<file path="config.mk">
export PLATFORM = ihp-sg13g2
export DESIGN_NAME = echo_cancel_seq
export DESIGN_NICKNAME = d
export VERILOG_FILES = /design/src/rtl/echo_seq_pkg.sv /design/src/rtl/seq_watchdog.sv /design/src/rtl/echo_cancel_seq.sv
export SDC_FILE = /design/constraint.sdc
export NUM_CORES = 1
export LEC_CHECK = 0
export ABC_AREA = 1
export BUFFER_PORTS_ARGS = -buffer_cell sg13g2_buf_2
export CAP_MARGIN = 20
export CORE_ASPECT_RATIO = 1.2
export CORE_UTILIZATION = 54
export DETAILED_ROUTE_END_ITERATION = 8
export PLACE_DENSITY = 0.86
export SYNTH_ARGS = -nofsm -noshare
export SYNTH_HDL_FRONTEND = slang
export SYNTH_SLANG_ARGS = --single-unit
</file>
<file path="constraint.sdc">
create_clock -name clk_operation -period 3.07 [get_ports clk_operation]
set_input_delay 0.1535 -clock clk_operation [delete_from_list [all_inputs] [get_ports clk_operation]]
set_output_delay 0.1535 -clock clk_operation [all_outputs]
set_load 0.03 [all_outputs]
</file>
<file path="src/rtl/echo_seq_pkg.sv">
`default_nettype none
// ============================================================================
// Module   : echo_seq_pkg
// Purpose  : Shared state encoding, mode codes and data width for the echo
//            cancellation sequencer.
// Revision : 1.0
// ============================================================================
package echo_seq_pkg;

   localparam int DOUBLE_W = 64;

   localparam logic [1:0] MODE_AUTO   = 2'b00;
   localparam logic [1:0] MODE_TRAIN  = 2'b01;
   localparam logic [1:0] MODE_CANCEL = 2'b10;
   localparam logic [1:0] MODE_FREEZE = 2'b11;

   typedef enum logic [2:0] {
      ST_IDLE   = 3'd0,
      ST_CONV   = 3'd1,
      ST_ADAPT  = 3'd2,
      ST_CANCEL = 3'd3,
      ST_OUTPUT = 3'd4
   } seq_state_t;

endpackage
`default_nettype wire

</file>
<file path="src/rtl/seq_watchdog.sv">
`default_nettype none
// ============================================================================
// Module   : seq_watchdog
// Purpose  : Cycle counter that is cleared on state entry and flags expiry
//            once TIMEOUT cycles have been spent waiting.
// Revision : 1.0
// ============================================================================
module seq_watchdog
   import echo_seq_pkg::*;
#(
   parameter int TIMEOUT = 4095
) (
   input  logic clk_operation,
   input  logic rst,
   input  logic clear,
   input  logic count_en,
   output logic expired
);

   localparam int WD_W = (TIMEOUT < 2) ? 1 : $clog2(TIMEOUT);
   localparam logic [WD_W-1:0] c_last = WD_W'(TIMEOUT - 1);

   logic [WD_W-1:0] r_cnt;

   always_ff @(posedge clk_operation or negedge rst) begin
      if (!rst) begin
         r_cnt <= '0;
      end else if (clear) begin
         r_cnt <= '0;
      end else if (count_en && (r_cnt != c_last)) begin
         r_cnt <= r_cnt + 1'b1;
      end
   end

   // The entry cycle counts as the first waited cycle.
   assign expired = count_en && (r_cnt == c_last);

endmodule
`default_nettype wire

</file>
<file path="src/rtl/echo_cancel_seq.sv">
`default_nettype none
// ============================================================================
// Module   : echo_cancel_seq
// Purpose  : Per-sample sequencer driving converter, adaptation and
//            cancellation engines, with training/cancel path selection.
// Revision : 1.0
// ============================================================================
module echo_cancel_seq
   import echo_seq_pkg::*;
#(
   parameter int CNT_W         = 13,
   parameter int DATA_W        = DOUBLE_W,
   parameter int ITER_W        = 16,
   parameter int TRAIN_SAMPLES = 100,
   parameter int TIMEOUT       = 4095
) (
   input  logic              clk_operation,
   input  logic              rst,
   input  logic              enable,
   input  logic [CNT_W-1:0]  sampling_cycle_counter,
   input  logic [1:0]        mode,
   output logic              conv_start,
   input  logic              conv_ready,
   output logic              adapt_start,
   input  logic              adapt_ready,
   output logic              cancel_start,
   input  logic              cancel_ready,
   input  logic [DATA_W-1:0] e,
   input  logic [DATA_W-1:0] swe,
   output logic [DATA_W-1:0] out_double,
   output logic              out_start,
   output logic              training,
   output logic [ITER_W-1:0] iteration,
   output logic              busy,
   output logic              overrun,
   output logic              timeout,
   input  logic              clear_flags
);

   localparam int TC_W = (TRAIN_SAMPLES < 1) ? 1 : $clog2(TRAIN_SAMPLES + 1);
   localparam logic [TC_W-1:0] c_train_max = TC_W'(TRAIN_SAMPLES);

   seq_state_t        r_state;
   seq_state_t        w_next;
   logic              r_entry;
   logic              r_cnt_nz_prev;
   logic              r_path_train;
   logic [TC_W-1:0]   r_train_cnt;
   logic [ITER_W-1:0] r_iteration;
   logic [DATA_W-1:0] r_out_double;
   logic              r_overrun;
   logic              r_timeout;

   logic w_tick;
   logic w_train_sel;
   logic w_wait;
   logic w_ready;
   logic w_expired;
   logic w_state_change;
   logic w_accept;
   logic w_enter_output;
   logic w_timeout_set;
   logic w_overrun_set;

   // Reset value of r_cnt_nz_prev lets the first zero after reset tick.
   assign w_tick      = enable && (sampling_cycle_counter == '0) && r_cnt_nz_prev;
   assign w_train_sel = (mode == MODE_TRAIN) ||
                        ((mode == MODE_AUTO) && (r_train_cnt < c_train_max));

   assign w_wait  = (r_state == ST_CONV) || (r_state == ST_ADAPT) ||
                    (r_state == ST_CANCEL);
   assign w_ready = !r_entry &&
                    (((r_state == ST_CONV)   && conv_ready)  ||
                     ((r_state == ST_ADAPT)  && adapt_ready) ||
                     ((r_state == ST_CANCEL) && cancel_ready));

   always_comb begin
      w_next = r_state;
      unique case (r_state)
         ST_IDLE: begin
            if (w_tick && (mode != MODE_FREEZE)) w_next = ST_CONV;
         end
         ST_CONV: begin
            if (w_ready)        w_next = r_path_train ? ST_ADAPT : ST_CANCEL;
            else if (w_expired) w_next = ST_IDLE;
         end
         ST_ADAPT: begin
            if (w_ready)        w_next = ST_CANCEL;
            else if (w_expired) w_next = ST_IDLE;
         end
         ST_CANCEL: begin
            if (w_ready)        w_next = ST_OUTPUT;
            else if (w_expired) w_next = ST_IDLE;
         end
         ST_OUTPUT: w_next = ST_IDLE;
         default:   w_next = ST_IDLE;
      endcase
   end

   assign w_state_change = (w_next != r_state);
   assign w_accept       = (r_state == ST_IDLE) && w_tick && (mode != MODE_FREEZE);
   assign w_enter_output = (r_state == ST_CANCEL) && w_ready;
   assign w_timeout_set  = w_wait && !w_ready && w_expired;
   assign w_overrun_set  = w_tick && (r_state != ST_IDLE);

   seq_watchdog #(
      .TIMEOUT (TIMEOUT)
   ) u_watchdog (
      .clk_operation (clk_operation),
      .rst           (rst),
      .clear         (w_state_change),
      .count_en      (w_wait),
      .expired       (w_expired)
   );

   always_ff @(posedge clk_operation or negedge rst) begin
      if (!rst) begin
         r_state       <= ST_IDLE;
         r_entry       <= 1'b0;
         r_cnt_nz_prev <= 1'b1;
         r_path_train  <= 1'b0;
         r_train_cnt   <= '0;
         r_iteration   <= '0;
         r_out_double  <= '0;
         r_overrun     <= 1'b0;
         r_timeout     <= 1'b0;
      end else begin
         r_state       <= w_next;
         r_entry       <= w_state_change;
         r_cnt_nz_prev <= |sampling_cycle_counter;

         if (w_accept) r_path_train <= w_train_sel;

         // Result and counters land on the edge into OUTPUT so out_start
         // and the new out_double appear together.
         if (w_enter_output) begin
            r_out_double <= r_path_train ? e : swe;
            if (r_iteration != '1) r_iteration <= r_iteration + 1'b1;
            if (r_path_train && (r_train_cnt < c_train_max))
               r_train_cnt <= r_train_cnt + 1'b1;
         end

         if (w_overrun_set)    r_overrun <= 1'b1;
         else if (clear_flags) r_overrun <= 1'b0;

         if (w_timeout_set)    r_timeout <= 1'b1;
         else if (clear_flags) r_timeout <= 1'b0;
      end
   end

   assign conv_start   = r_entry && (r_state == ST_CONV);
   assign adapt_start  = r_entry && (r_state == ST_ADAPT);
   assign cancel_start = r_entry && (r_state == ST_CANCEL);
   assign out_start    = (r_state == ST_OUTPUT);
   assign out_double   = r_out_double;
   assign busy         = (r_state != ST_IDLE);
   assign training     = w_train_sel;
   assign iteration    = r_iteration;
   assign overrun      = r_overrun;
   assign timeout      = r_timeout;

endmodule
`default_nettype wire

</file>
After elaboration in Yosys (flattened, before gate mapping). Index checks and enable logic that the tools add are counted.

Flip-flop bits (word level): 107. Bits of input ports: 150.

Add/subtract/negate cells: 3. Magnitude comparators: 1. Equality and inequality tests: 10. Muxes and demuxes: 13. Reduce and logical (&&, ||, !) cells: 37.

Operators with widths (count): 64-bit two-way mux (1); 12-bit two-way mux (2); 1-bit logical AND (20); 16-bit by 1-bit adder with 16-bit output, second input constant (1); 16-bit inequality test, second input constant (1); 3-bit two-way mux (5); 13-bit zero test (1); 13-bit OR reduction (1); 12-bit by 1-bit adder with 12-bit output, second input constant (1); 12-bit equality test, second input constant (1); 12-bit inequality test, second input constant (1); 3-bit one-hot mux with 4 select lines (1); 7-bit by 1-bit adder with 7-bit output, second input constant (1); 7-bit < comparator, second input constant (1); 3-bit by 2-bit equality test with 1-bit output, second input constant (2); 2-bit nonzero test (3); 1-bit logical OR (5); 1-bit two-way mux (4); 2-bit AND reduction (2); 3-bit by 1-bit equality test with 1-bit output, second input constant (1); 3-bit equality test, second input constant (1); 3-bit zero test (1); 3-bit inequality test (1); 3-bit nonzero test (1); 4 further kinds (5).

Logic depth before layout (Yosys ltp). Gate-level depths: netlist (run 1).

Depth after elaboration: 9. Gate-level depth with buffers: 16.

Modules after synthesis. A second synthesis (run 1) with hierarchy kept.

Cells, all modules: 651. Area total of the unflattened synthesis: 9915.7 um^2.

By module, submodules not included: echo_cancel_seq (times used 1, cells each 557, area each 8671.0 um^2, seq. area each 4653.9 um^2); seq_watchdog (times used 1, cells each 94, area each 1244.7 um^2, seq. area each 587.9 um^2).

Least setup slack after synthesis (run 1). No wires, ideal clock.

Path kind: register -> register. From: register r_iteration[0] (netlist: iteration[0]). To: register r_iteration[4] (netlist: iteration[4]). Setup time: 119 ps. Data arrival time: 1626 ps. Data required time: 2951 ps. Slack: 1325 ps. Stages on the path, launching flop included: 13. Period minus slack after synthesis: 1745 ps. Cells stage by stage: dfrbpq_1 nand2_2 nor3_2 nand4_1 nor3_2 nand3_1 nor3_2 nand3_1 buf_4 nand2_2 buf_8 nand2_2 nand2_2.

Word-level cells in the longest chain between the ends: 2.

Ends and longest elaborated chain: start: declaration (RTL line echo_cancel_seq.sv:49) `logic [ITER_W-1:0] r_iteration;`; start signal: assignment (RTL line echo_cancel_seq.sv:138) `if (r_iteration != '1) r_iteration <= r_iteration + 1'b1;`; branches (longest 2 deep; another with 16-bit by 1-bit adder with 16-bit output).

Parallel ways; which one is timed is not known. A chain may end at the register's enable or synchronous reset.

Worst setup path in the final report (run 1).
From: register r_iteration[0] (netlist: iteration[0]). To: register r_iteration[13] (netlist: iteration[13]).

Same word-level chain as after synthesis.

==> results.json, run 1 <==
{
  "clock.fmax_mhz": 433,
  "max-vdd-ir-drop_mv": 13.3,
  "status": "complete, but fails checks",
  "whs_ps": 59.3,
  "post-route-util_pct": 73.4,
  "clk_latency_ps": 290,
  "post-route-min-period_ps": 2310,
  "post-place-ws_ps": 799,
  "grt_pass1_wl_mm": 35.5,
  "ys_seq_area_share_pct": 53.3,
  "htree_levels": 4,
  "post-route-period-util_pct": 75.2,
  "drc": 0,
  "netlist_area_sq_um": 9830,
  "overflow": 0,
  "portBuffers": 237,
  "drtIter0Drc": 415,
  "post-dp-hpwl_mm": 19.7,
  "gp_congestion": 0.593,
  "hold_viol_final": 0,
  "cp_data_required_time_ps": 3250,
  "slowest_stage": "nand3_1",
  "fin_setup_tns_ps": 0,
  "r2r-start": "iteration[0]",
  "r2r_cells": 11,
  "setup_viol": 0,
  "cpLargestDelayFamily": "simple AND/OR/NAND/NOR gates",
  "fillCellCount": 795,
  "syn_nets": 785,
  "grt_pass1_vias": 5236,
  "fp.dieArea_sq_um": 28900,
  "setup_slack_ps": 763,
  "area_growth_pct": 31.8,
  "hold_buffers": 1,
  "worstHoldPathType": "in -> reg",
  "viasPerCell": 5.74,
  "rsz0062_at_grt": "no",
  "ys_warn_count": 1,
  "worst-path-max-fanout": 8,
  "vias": 5308,
  "path_common_cell": "nor3_2",
  "cellPowerDensity_nw_per_um2": 245,
  "fin_skew_ps": 4.78,
  "wirelength_mm": 23.6,
  "worstHoldEndpoint": "r_cnt_nz_prev",
  "clock_sinks": 107,
  "fin_nets": 1072,
  "yosys_register_bits": 107,
  "nWellTaps": 0,
  "ant_nets": 0,
  "leakage_uw": 0.393,
  "clockRootBuffer": "buf_8",
  "io_pins": 238,
  "ys_types": 25,
  "ctsLongestPathBuffers": 2,
  "core_area_sq_um": 17700,
  "reg2reg_slack_ps": 760,
  "die_w_microns": 158,
  "start_kind": "flop",
  "worst_slew_pin_slew_ps": 292,
  "start_util_pct": 55.7,
  "cts-resized-gates": 0,
  "syn_inst": 635,
  "multi_input_area_sq_um": 4100,
  "antenna_found_initial": 0,
  "slowest_delay_ps": 300,
  "drv_fanout": 1,
  "violations": "fanout limit",
  "antenna_cells": 0,
  "timing.rr.end": "iteration[13]",
  "rows": 38,
  "critPathBufInv": 1,
  "slew_violations": 0,
  "avgSynthCellArea_sq_um": 15.5,
  "hold_depth": 4,
  "worstHoldStart": "sampling_cycle_counter[10]",
  "avgRoutedWirePerCell_microns": 25.5,
  "path_clk_slew_ps": 30,
  "postCtsSetupBuffers": 0,
  "slew_headroom_pct": 88.4,
  "dr.pass1.iters": 4,
  "die_y_microns": 183,
  "cp-end-kind": "flop",
  "critPathKind": "reg -> reg",
  "cts_buffers": 17,
  "ff_latch_area_sq_um": 5240,
  "synthFlopType": "dfrbpq_1",
  "drive_gt1_share_pct": 30.3,
  "maxCapViolations": 0,
  "crit_arrival_ps": 2490,
  "grtUsageTotal_pct": 10.7,
  "cts_tree": "built",
  "crit_path_cell_trace": "nand2_2, nor3_2, nand4_1, nor3_2, nand3_1, nor3_2, nand3_1, nand2_2, buf_1, nand2_1, nand2_1",
  "grt_max_degree": 17,
  "power_uw": 3170
}
## stage by stage
step / instance area, sq um / cells
floorplan: 9830 / 635
global placement: 12200 / 902
detailed placement: 12200 / 902
CTS: 13000 / 925
global route: 13000 / 925
finish: 13000 / 925
## worst max path at each step
| stage | from | end | slack [ps] | depth (start not counted) |
|---|---|---|---|---|
| after detailed placement | iteration[1] | iteration[7] | 800 | 11 |
| after CTS | iteration[1] | iteration[13] | 780 | 11 |
| after global routing | iteration[1] | iteration[13] | 510 | 11 |
| final | iteration[0] | iteration[13] | 760 | 11 |
| after floorplan | iteration[0] | iteration[4] | 1330 | 12 |
| after global placement | iteration[0] | iteration[13] | 970 | 11 |
## worst reg2reg max path, stage by stage (launching register included)
cell and delay (ps):
dfrbpq_1 230, nand2_2 100, nor3_2 180, nand4_1 240
nor3_2 180, nand3_1 220, nor3_2 170, nand3_1 300
nand2_2 210, buf_1 230, nand2_1 80, nand2_1 40
## Yosys cell counts (2+ instances only)
cell / number / area share, %
a21oi_1: 7 / 0.65
and2_1: 4 / 0.37
buf_1: 32 / 2.4
buf_4: 2 / 0.30
dfrbpq_1: 107 / 53
inv_1: 34 / 1.9
nand2_1: 111 / 8.2
nand2_2: 22 / 2.4
nand2b_1: 68 / 6.3
nand3_1: 29 / 2.7
nand4_1: 3 / 0.33
nor2_1: 18 / 1.3
nor2b_1: 7 / 0.65
nor3_1: 22 / 2.0
nor3_2: 3 / 0.50
o21ai_1: 138 / 13
or2_1: 2 / 0.18
xnor2_1: 12 / 1.8
xor2_1: 8 / 1.2
## layout by cell type, fill, tap and decap left out, types with 4 or more instances in the layout
master    Yosys  layout
a21oi_1       7       7
and2_1        4       4
buf_1        32      66
buf_16        0      16
buf_2         1     237
dfrbpq_1    107     107
inv_1        34      39
nand2_1     111     111
nand2_2      22      22
nand2b_1     68      68
nand3_1      29      29
nor2_1       18      18
nor2b_1       7       7
nor3_1       22      22
o21ai_1     138     138
xnor2_1      12      12
xor2_1        8       8
## area by class of cell
cell class / instances / area share (%)
Timing Repair Buffer: 304 / 20.4
Clock inverter: 5 / 0.210
Inverter: 35 / 1.48
Multi-Input combinational cell: 457 / 31.7
Sequential cell: 107 / 40.5
Clock buffer: 17 / 5.78
## report_power, final
| part | total [uW] | internal (uW) | switching, uW |
|---|---|---|---|
| Combinational | 125 | 70.1 | 54.8 |
| Clock | 1170 | 784 | 383 |
| Sequential | 1880 | 1880 | 0.0425 |
## kinds of logic (layout without fill, tap and decap cells)
kind of cell              after synthesis  in the layout  share of synthesized area (%)
and+or+nand+nor                       290            290                           25.1
DFF                                   107            107                           53.3
xor gates and xnor gates               20             20                           2.95
muxes                                   1              1                          0.185
AOI/OAI and AO/OA                     146            146                           13.5
buffers and inverters                  71            361                           4.95
## metal layers
metal   track usage [%]  up-vias  share of wire (%)  wire length, microns
Metal1                -     2747                  -                     -
Metal3             15.1      129                 39                  9230
Metal4            0.533        0                3.5                   822
Metal5                0        -                  0                     0
Metal2             28.6     2432                 57                 13600
## sequential cells by signal, indices dropped and copies added, names as in the netlist
signal            flops
r_train_cnt           7
r_cnt_nz_prev         1
overrun               1
r_entry               1
u_watchdog.r_cnt     12
timeout               1
out_double           64
iteration            16
r_state               3
r_path_train          1
(Power assumes the default switching activity.)
==> inputs of run 2 (changes only) <==
--- a/config.mk
+++ b/config.mk
@@ -9,9 +9,9 @@
 export BUFFER_PORTS_ARGS = -buffer_cell sg13g2_buf_2
 export CAP_MARGIN = 20
 export CORE_ASPECT_RATIO = 1.2
-export CORE_UTILIZATION = 54
+export CORE_UTILIZATION = 50
 export DETAILED_ROUTE_END_ITERATION = 8
-export PLACE_DENSITY = 0.86
+export PLACE_DENSITY = 0.8
 export SYNTH_ARGS = -nofsm -noshare
 export SYNTH_HDL_FRONTEND = slang
 export SYNTH_SLANG_ARGS = --single-unit
==> constraint.sdc (replaced) <==
create_clock -name clk_operation -period 2.35 [get_ports clk_operation]
set_input_delay 0.1175 -clock clk_operation [delete_from_list [all_inputs] [get_ports clk_operation]]
set_output_delay 0.1175 -clock clk_operation [all_outputs]
set_load 0.03 [all_outputs]
==> run 2 against run 1 <==
Effect of this change:
- sequential power is 30% higher
- highest routed layer unchanged
- cell area rose by 0.28%
- sequential share of layout area is 0.11 points lower
- the flow still finishes with violations (fanout limit)
- core utilization fell by 6.1 points
- via count down 0.11%
- hold slack lost 12 ps
==> results.json, run 2 (synthesis gave the netlist of run 1 again) <==
{
  "status": "complete, but fails checks",
  "violations": "fanout limit",
  "max-vdd-ir-drop_mv": 9.54,
  "cp-end-kind": "flop",
  "viasPerCell": 5.72,
  "setup_slack_ps": 334,
  "die_w_microns": 163,
  "vias": 5302,
  "overflow": 0,
  "p_int_uw": 3570,
  "antenna_cells": 0,
  "grt_pass1_vias": 5121,
  "worst-path-max-fanout": 8,
  "nWellTaps": 0,
  "worst_slew_pin_slew_ps": 290,
  "hold_buffers": 3,
  "io_pins": 238,
  "postCtsSetupBuffers": 0,
  "avgRoutedWirePerCell_microns": 25.6,
  "drive_gt1_share_pct": 30.4,
  "core_area_sq_um": 19300,
  "clockRootBuffer": "buf_8",
  "cp_data_required_time_ps": 2530,
  "seq_power_share_pct": 59.2,
  "path_clk_slew_ps": 30,
  "placed_cells_incl_taps": 902,
  "htree_levels": 4,
  "slew_violations": 0,
  "start_kind": "flop",
  "fin_nets": 1074,
  "leakage_uw": 0.492,
  "grt_pass1_wl_mm": 35.3,
  "fin_setup_tns_ps": 0,
  "hold_viol_final": 0,
  "ctsLongestPathBuffers": 2,
  "fin_skew_ps": 7.75,
  "p_clk_share_pct": 36.8,
  "fp.dieArea_sq_um": 30700,
  "antenna_found_initial": 0,
  "grt_max_degree": 17,
  "start_util_pct": 50.9,
  "r2r-start": "iteration[0]",
  "drv_fanout": 1,
  "cts-resized-gates": 0,
  "final_area_sq_um": 13000,
  "maxCapViolations": 0,
  "setup_viol": 0,
  "rsz0062_at_grt": "no",
  "final_common_cell": "buf_2",
  "rows": 40,
  "worstHoldPathType": "in -> reg",
  "post-route-min-period_ps": 2020,
  "place_area_sq_um": 12200,
  "cellPowerDensity_nw_per_um2": 319,
  "fillCellCount": 934,
  "p_comb_share_pct": 4.0,
  "worstHoldStart": "e[61]",
  "final_cells": 927,
  "p_sw_share_pct": 13.8,
  "critPathKind": "reg -> reg",
  "crit_start": "iteration[0]",
  "clock_sinks": 107,
  "cts_tree": "built",
  "die_y_microns": 189,
  "clock.fmax_mhz": 496,
  "drtIter0Drc": 283,
  "portBuffers": 237,
  "grtUsageTotal_pct": 10.2,
  "dr.pass1.iters": 4,
  "clk_latency_ps": 300,
  "post-place-ws_ps": 336,
  "drc": 0,
  "slew_headroom_pct": 88.4,
  "post-dp-hpwl_mm": 19.9,
  "crit_arrival_ps": 2200,
  "final_cell_mix": "buf_2 (239), o21ai_1 (138), nand2_1 (111)",
  "cts_buffers": 17,
  "power_uw": 4140,
  "switchingPower_uw": 573,
  "post-route-period-util_pct": 85.8,
  "largest_register_ffs": 64,
  "gp_congestion": 0.580,
  "wirelength_mm": 23.8,
  "area_growth_pct": 32.2,
  "ant_nets": 0
}
[run 2: per-stage QoR]
stage / util (%) / hold slack [ps]
2_1_floorplan: - / 199
3_3_place_gp: 63.0 / 267
3_5_place_dp: 63.0 / 275
4_1_cts: 67.3 / 30.6
5_1_grt: 67.3 / 31.7
6_report: 67.3 / 46.8
[run 2: metal layers]
| metal | global-route usage [%] | wire length, microns |
|---|---|---|
| Metal3 | 13.7 | 9200 |
| Metal2 | 28.3 | 13600 |
| Metal5 | 0 | 0 |
| Metal4 | 0.319 | 1020 |
[run 2: power groups by stage]
stage / clock [uW] / sequential, uW / combinational [uW]
5_1_grt: 1610 / 2450 / 180
4_1_cts: 1550 / 2450 / 165
3_3_place_gp: 0 / 2480 / 156
2_1_floorplan: 0 / 2480 / 40.7
6_report: 1530 / 2450 / 165
3_5_place_dp: 0 / 2480 / 161
[run 2: critical path: stages, from the launching register on]
cell,delay (ps)
dfrbpq_1,230
nand2_2,90
nor3_2,170
nand4_1,240
nor3_2,170
nand3_1,230
nor3_2,160
nand3_1,140
nand2_2,120
buf_1,220
nand2_1,90
nand2_1,40
[run 2: final cells by class]
cell class              instances  area, sq um  share of cell area [%]
clock buffers                  17          749                    5.77
repair buffers                306         2680                    20.6
multi-input cells             457         4100                    31.6
clock inverters                 5         27.2                   0.209
inverters                      35          192                    1.48
flip-flops and latches        107         5240                    40.3
[run 2: worst paths after layout]
kind | to | slack, ps | cells after the start
setup / recovery | iteration[2] | 330 | 11
hold / removal | out_double[61] | 50 | 3
setup reg to reg | iteration[2] | 330 | 11
hold reg to reg | r_train_cnt[1] | 280 | 1
max in group asynchronous | r_cnt_nz_prev | 1560 | 4
min in group asynchronous | out_double[57] | 70 | 1
==> inputs of run 3 (changes only) <==
--- a/config.mk
+++ b/config.mk
@@ -9,9 +9,9 @@
 export BUFFER_PORTS_ARGS = -buffer_cell sg13g2_buf_2
 export CAP_MARGIN = 20
 export CORE_ASPECT_RATIO = 1.2
-export CORE_UTILIZATION = 50
+export CORE_UTILIZATION = 24
 export DETAILED_ROUTE_END_ITERATION = 8
-export PLACE_DENSITY = 0.8
+export PLACE_DENSITY = 0.45
 export SYNTH_ARGS = -nofsm -noshare
 export SYNTH_HDL_FRONTEND = slang
 export SYNTH_SLANG_ARGS = --single-unit
==> run 3 against run 2 <==
Effect of this change:
- the run still ends with fanout limit unresolved
- routed wire length is 6.7% higher
- non-clock buffer count is 2 higher
- via count is 6.3% lower
- worst setup slack better by 14 ps
- die area is 83% higher
- largest power group unchanged
- fmax is 0.71% higher
- power is 1.1% higher
- cell area is 0.34% higher
- sequential power hardly changed
- sequential cell count stayed put
- register-to-register slack hardly changed
- global-route usage is 4.3 points lower
==> results.json, run 3 (synthesis gave the netlist of run 1 again) <==
{
  "grt_max_degree": 17,
  "slowest_delay_ps": 240,
  "wl_metal2_mm": 14.1,
  "worst_slew_pin_slew_ps": 383,
  "drive_gt1_share_pct": 30.7,
  "p_clk_share_pct": 37.5,
  "grtUsageTotal_pct": 5.92,
  "cp_data_required_time_ps": 2540,
  "setup_viol": 0,
  "status": "complete, but fails checks",
  "viasPerCell": 5.35,
  "rows": 58,
  "p_comb_share_pct": 4.0,
  "htree_levels": 4,
  "overflow": 0,
  "cellPowerDensity_nw_per_um2": 321,
  "grt_pass1_vias": 5220,
  "p_int_uw": 3570,
  "max-vdd-ir-drop_mv": 6.10,
  "route.metal3.wl_mm": 11.1,
  "fillCellCount": 2711,
  "cts_buffers": 17,
  "clk_latency_ps": 300,
  "fin_skew_ps": 12.5,
  "final_cells": 929,
  "portBuffers": 237,
  "worstHoldPathType": "in -> reg",
  "cpLargestDelayFamily": "simple AND/OR/NAND/NOR gates",
  "clock.fmax_mhz": 500,
  "hold_buffers": 4,
  "die_y_microns": 257,
  "final_common_cell": "buf_2",
  "start_kind": "flop",
  "slew_violations": 0,
  "critPathKind": "reg -> reg",
  "metal4WireLength_microns": 113,
  "start_util_pct": 24.3,
  "antenna_found_initial": 0,
  "fp.dieArea_sq_um": 56400,
  "violations": "fanout limit",
  "fin_nets": 1076,
  "post-place-ws_ps": 348,
  "clock_sinks": 107,
  "dr.pass1.iters": 4,
  "antenna_cells": 0,
  "drtIter0Drc": 199,
  "final_cell_mix": "buf_2 (241), o21ai_1 (138), nand2_1 (111)",
  "leakage_uw": 1.78,
  "path_clk_slew_ps": 30,
  "placed_cells_incl_taps": 902,
  "post-route-period-util_pct": 85.2,
  "rsz0062_at_grt": "no",
  "grt_pass1_wl_mm": 37.0,
  "crit_arrival_ps": 2190,
  "crit_path_cell_trace": "nand2_2, nor3_2, nand4_1, nor3_2, nand3_1, nor3_2, nand3_1, buf_1, buf_1, nand3_1, nand2_2",
  "vias": 4966,
  "gp_congestion": 0.548,
  "critPathBufInv": 2,
  "drc": 0,
  "post-route-min-period_ps": 2000,
  "cts_tree": "built",
  "post-dp-hpwl_mm": 20.8,
  "cts-resized-gates": 0,
  "area_growth_pct": 32.6,
  "slowest_stage": "nand4_1",
  "largest_register_ffs": 64,
  "postCtsSetupBuffers": 0,
  "switchingPower_uw": 614,
  "slew_headroom_pct": 84.7,
  "nWellTaps": 0,
  "io_pins": 238,
  "ant_nets": 0,
  "wirelength_mm": 25.4,
  "fin_setup_tns_ps": 0,
  "setup_slack_ps": 348,
  "p_sw_share_pct": 14.7,
  "cp-end-kind": "flop",
  "ctsLongestPathBuffers": 2,
  "avgRoutedWirePerCell_microns": 27.3,
  "seq_power_share_pct": 58.6,
  "drv_fanout": 1,
  "hold_viol_final": 0,
  "whs_ps": 39.5,
  "worst-path-max-fanout": 8,
  "clockRootBuffer": "buf_8",
  "core_area_sq_um": 40400,
  "die_w_microns": 220,
  "maxCapViolations": 0
}
==> run 3: cell types whose count changed in the layout (fill, tap and decap cells not counted), sizes merged <==
cell / before / now
dlygate4sd3: 3 / 5
==> run 3: area by class of cell <==
| cell class | count | area, sq um | share of cell area [%] |
|---|---|---|---|
| inverter | 35 | 192 | 1.48 |
| sequential | 107 | 5240 | 40.2 |
| clock inverter | 5 | 27.2 | 0.209 |
| timing repair buffer | 308 | 2730 | 20.9 |
| clock buffer | 17 | 749 | 5.75 |
| multi-input combinational | 457 | 4100 | 31.5 |
==> run 3: path summary, 6_finish.rpt <==
path | from | to | slack (ps) | cells after the start
worst max register to register | iteration[0] | iteration[11] | 350 | 11
worst max-delay path | iteration[0] | iteration[11] | 350 | 11
worst min register to register | r_train_cnt[1] | r_train_cnt[1] | 280 | 1
max in group asynchronous | rst | out_double[47] | 1570 | 4
worst min-delay path | e[53] | out_double[53] | 40 | 3
min in group asynchronous | rst | u_watchdog.r_cnt[2] | 60 | 1
==> run 3: power groups by stage <==
stage	Combinational, uW	Clock [uW]	Sequential, uW
3_3_place_gp	163	0	2480
2_1_floorplan	40.7	0	2480
4_1_cts	169	1620	2450
3_5_place_dp	164	0	2480
5_1_grt	185	1680	2450
6_report	167	1570	2450
==> run 3: routing by layer <==
metal | track usage, % | vias up | part of all wire (%)
Metal5 | 0 | - | 0
Metal4 | 0 | 0 | 0.45
Metal3 | 9.45 | 22 | 44
Metal2 | 14.8 | 2195 | 56
Metal1 | - | 2749 | -
==> run 3: tightest hold or removal path, cell delays in order <==
cell     delay [ps]
buf_2            60
o21ai_1          80
o21ai_1          50
==> run 3: metrics by stage <==
stage,utilization [%],cell area [sq um],total power (uW)
finish,32.3,13000,4190
global route,32.3,13000,4320
CTS,32.2,13000,4240
detailed placement,30.1,12200,2640
global placement,30.1,12200,2640
floorplan,-,9830,2520
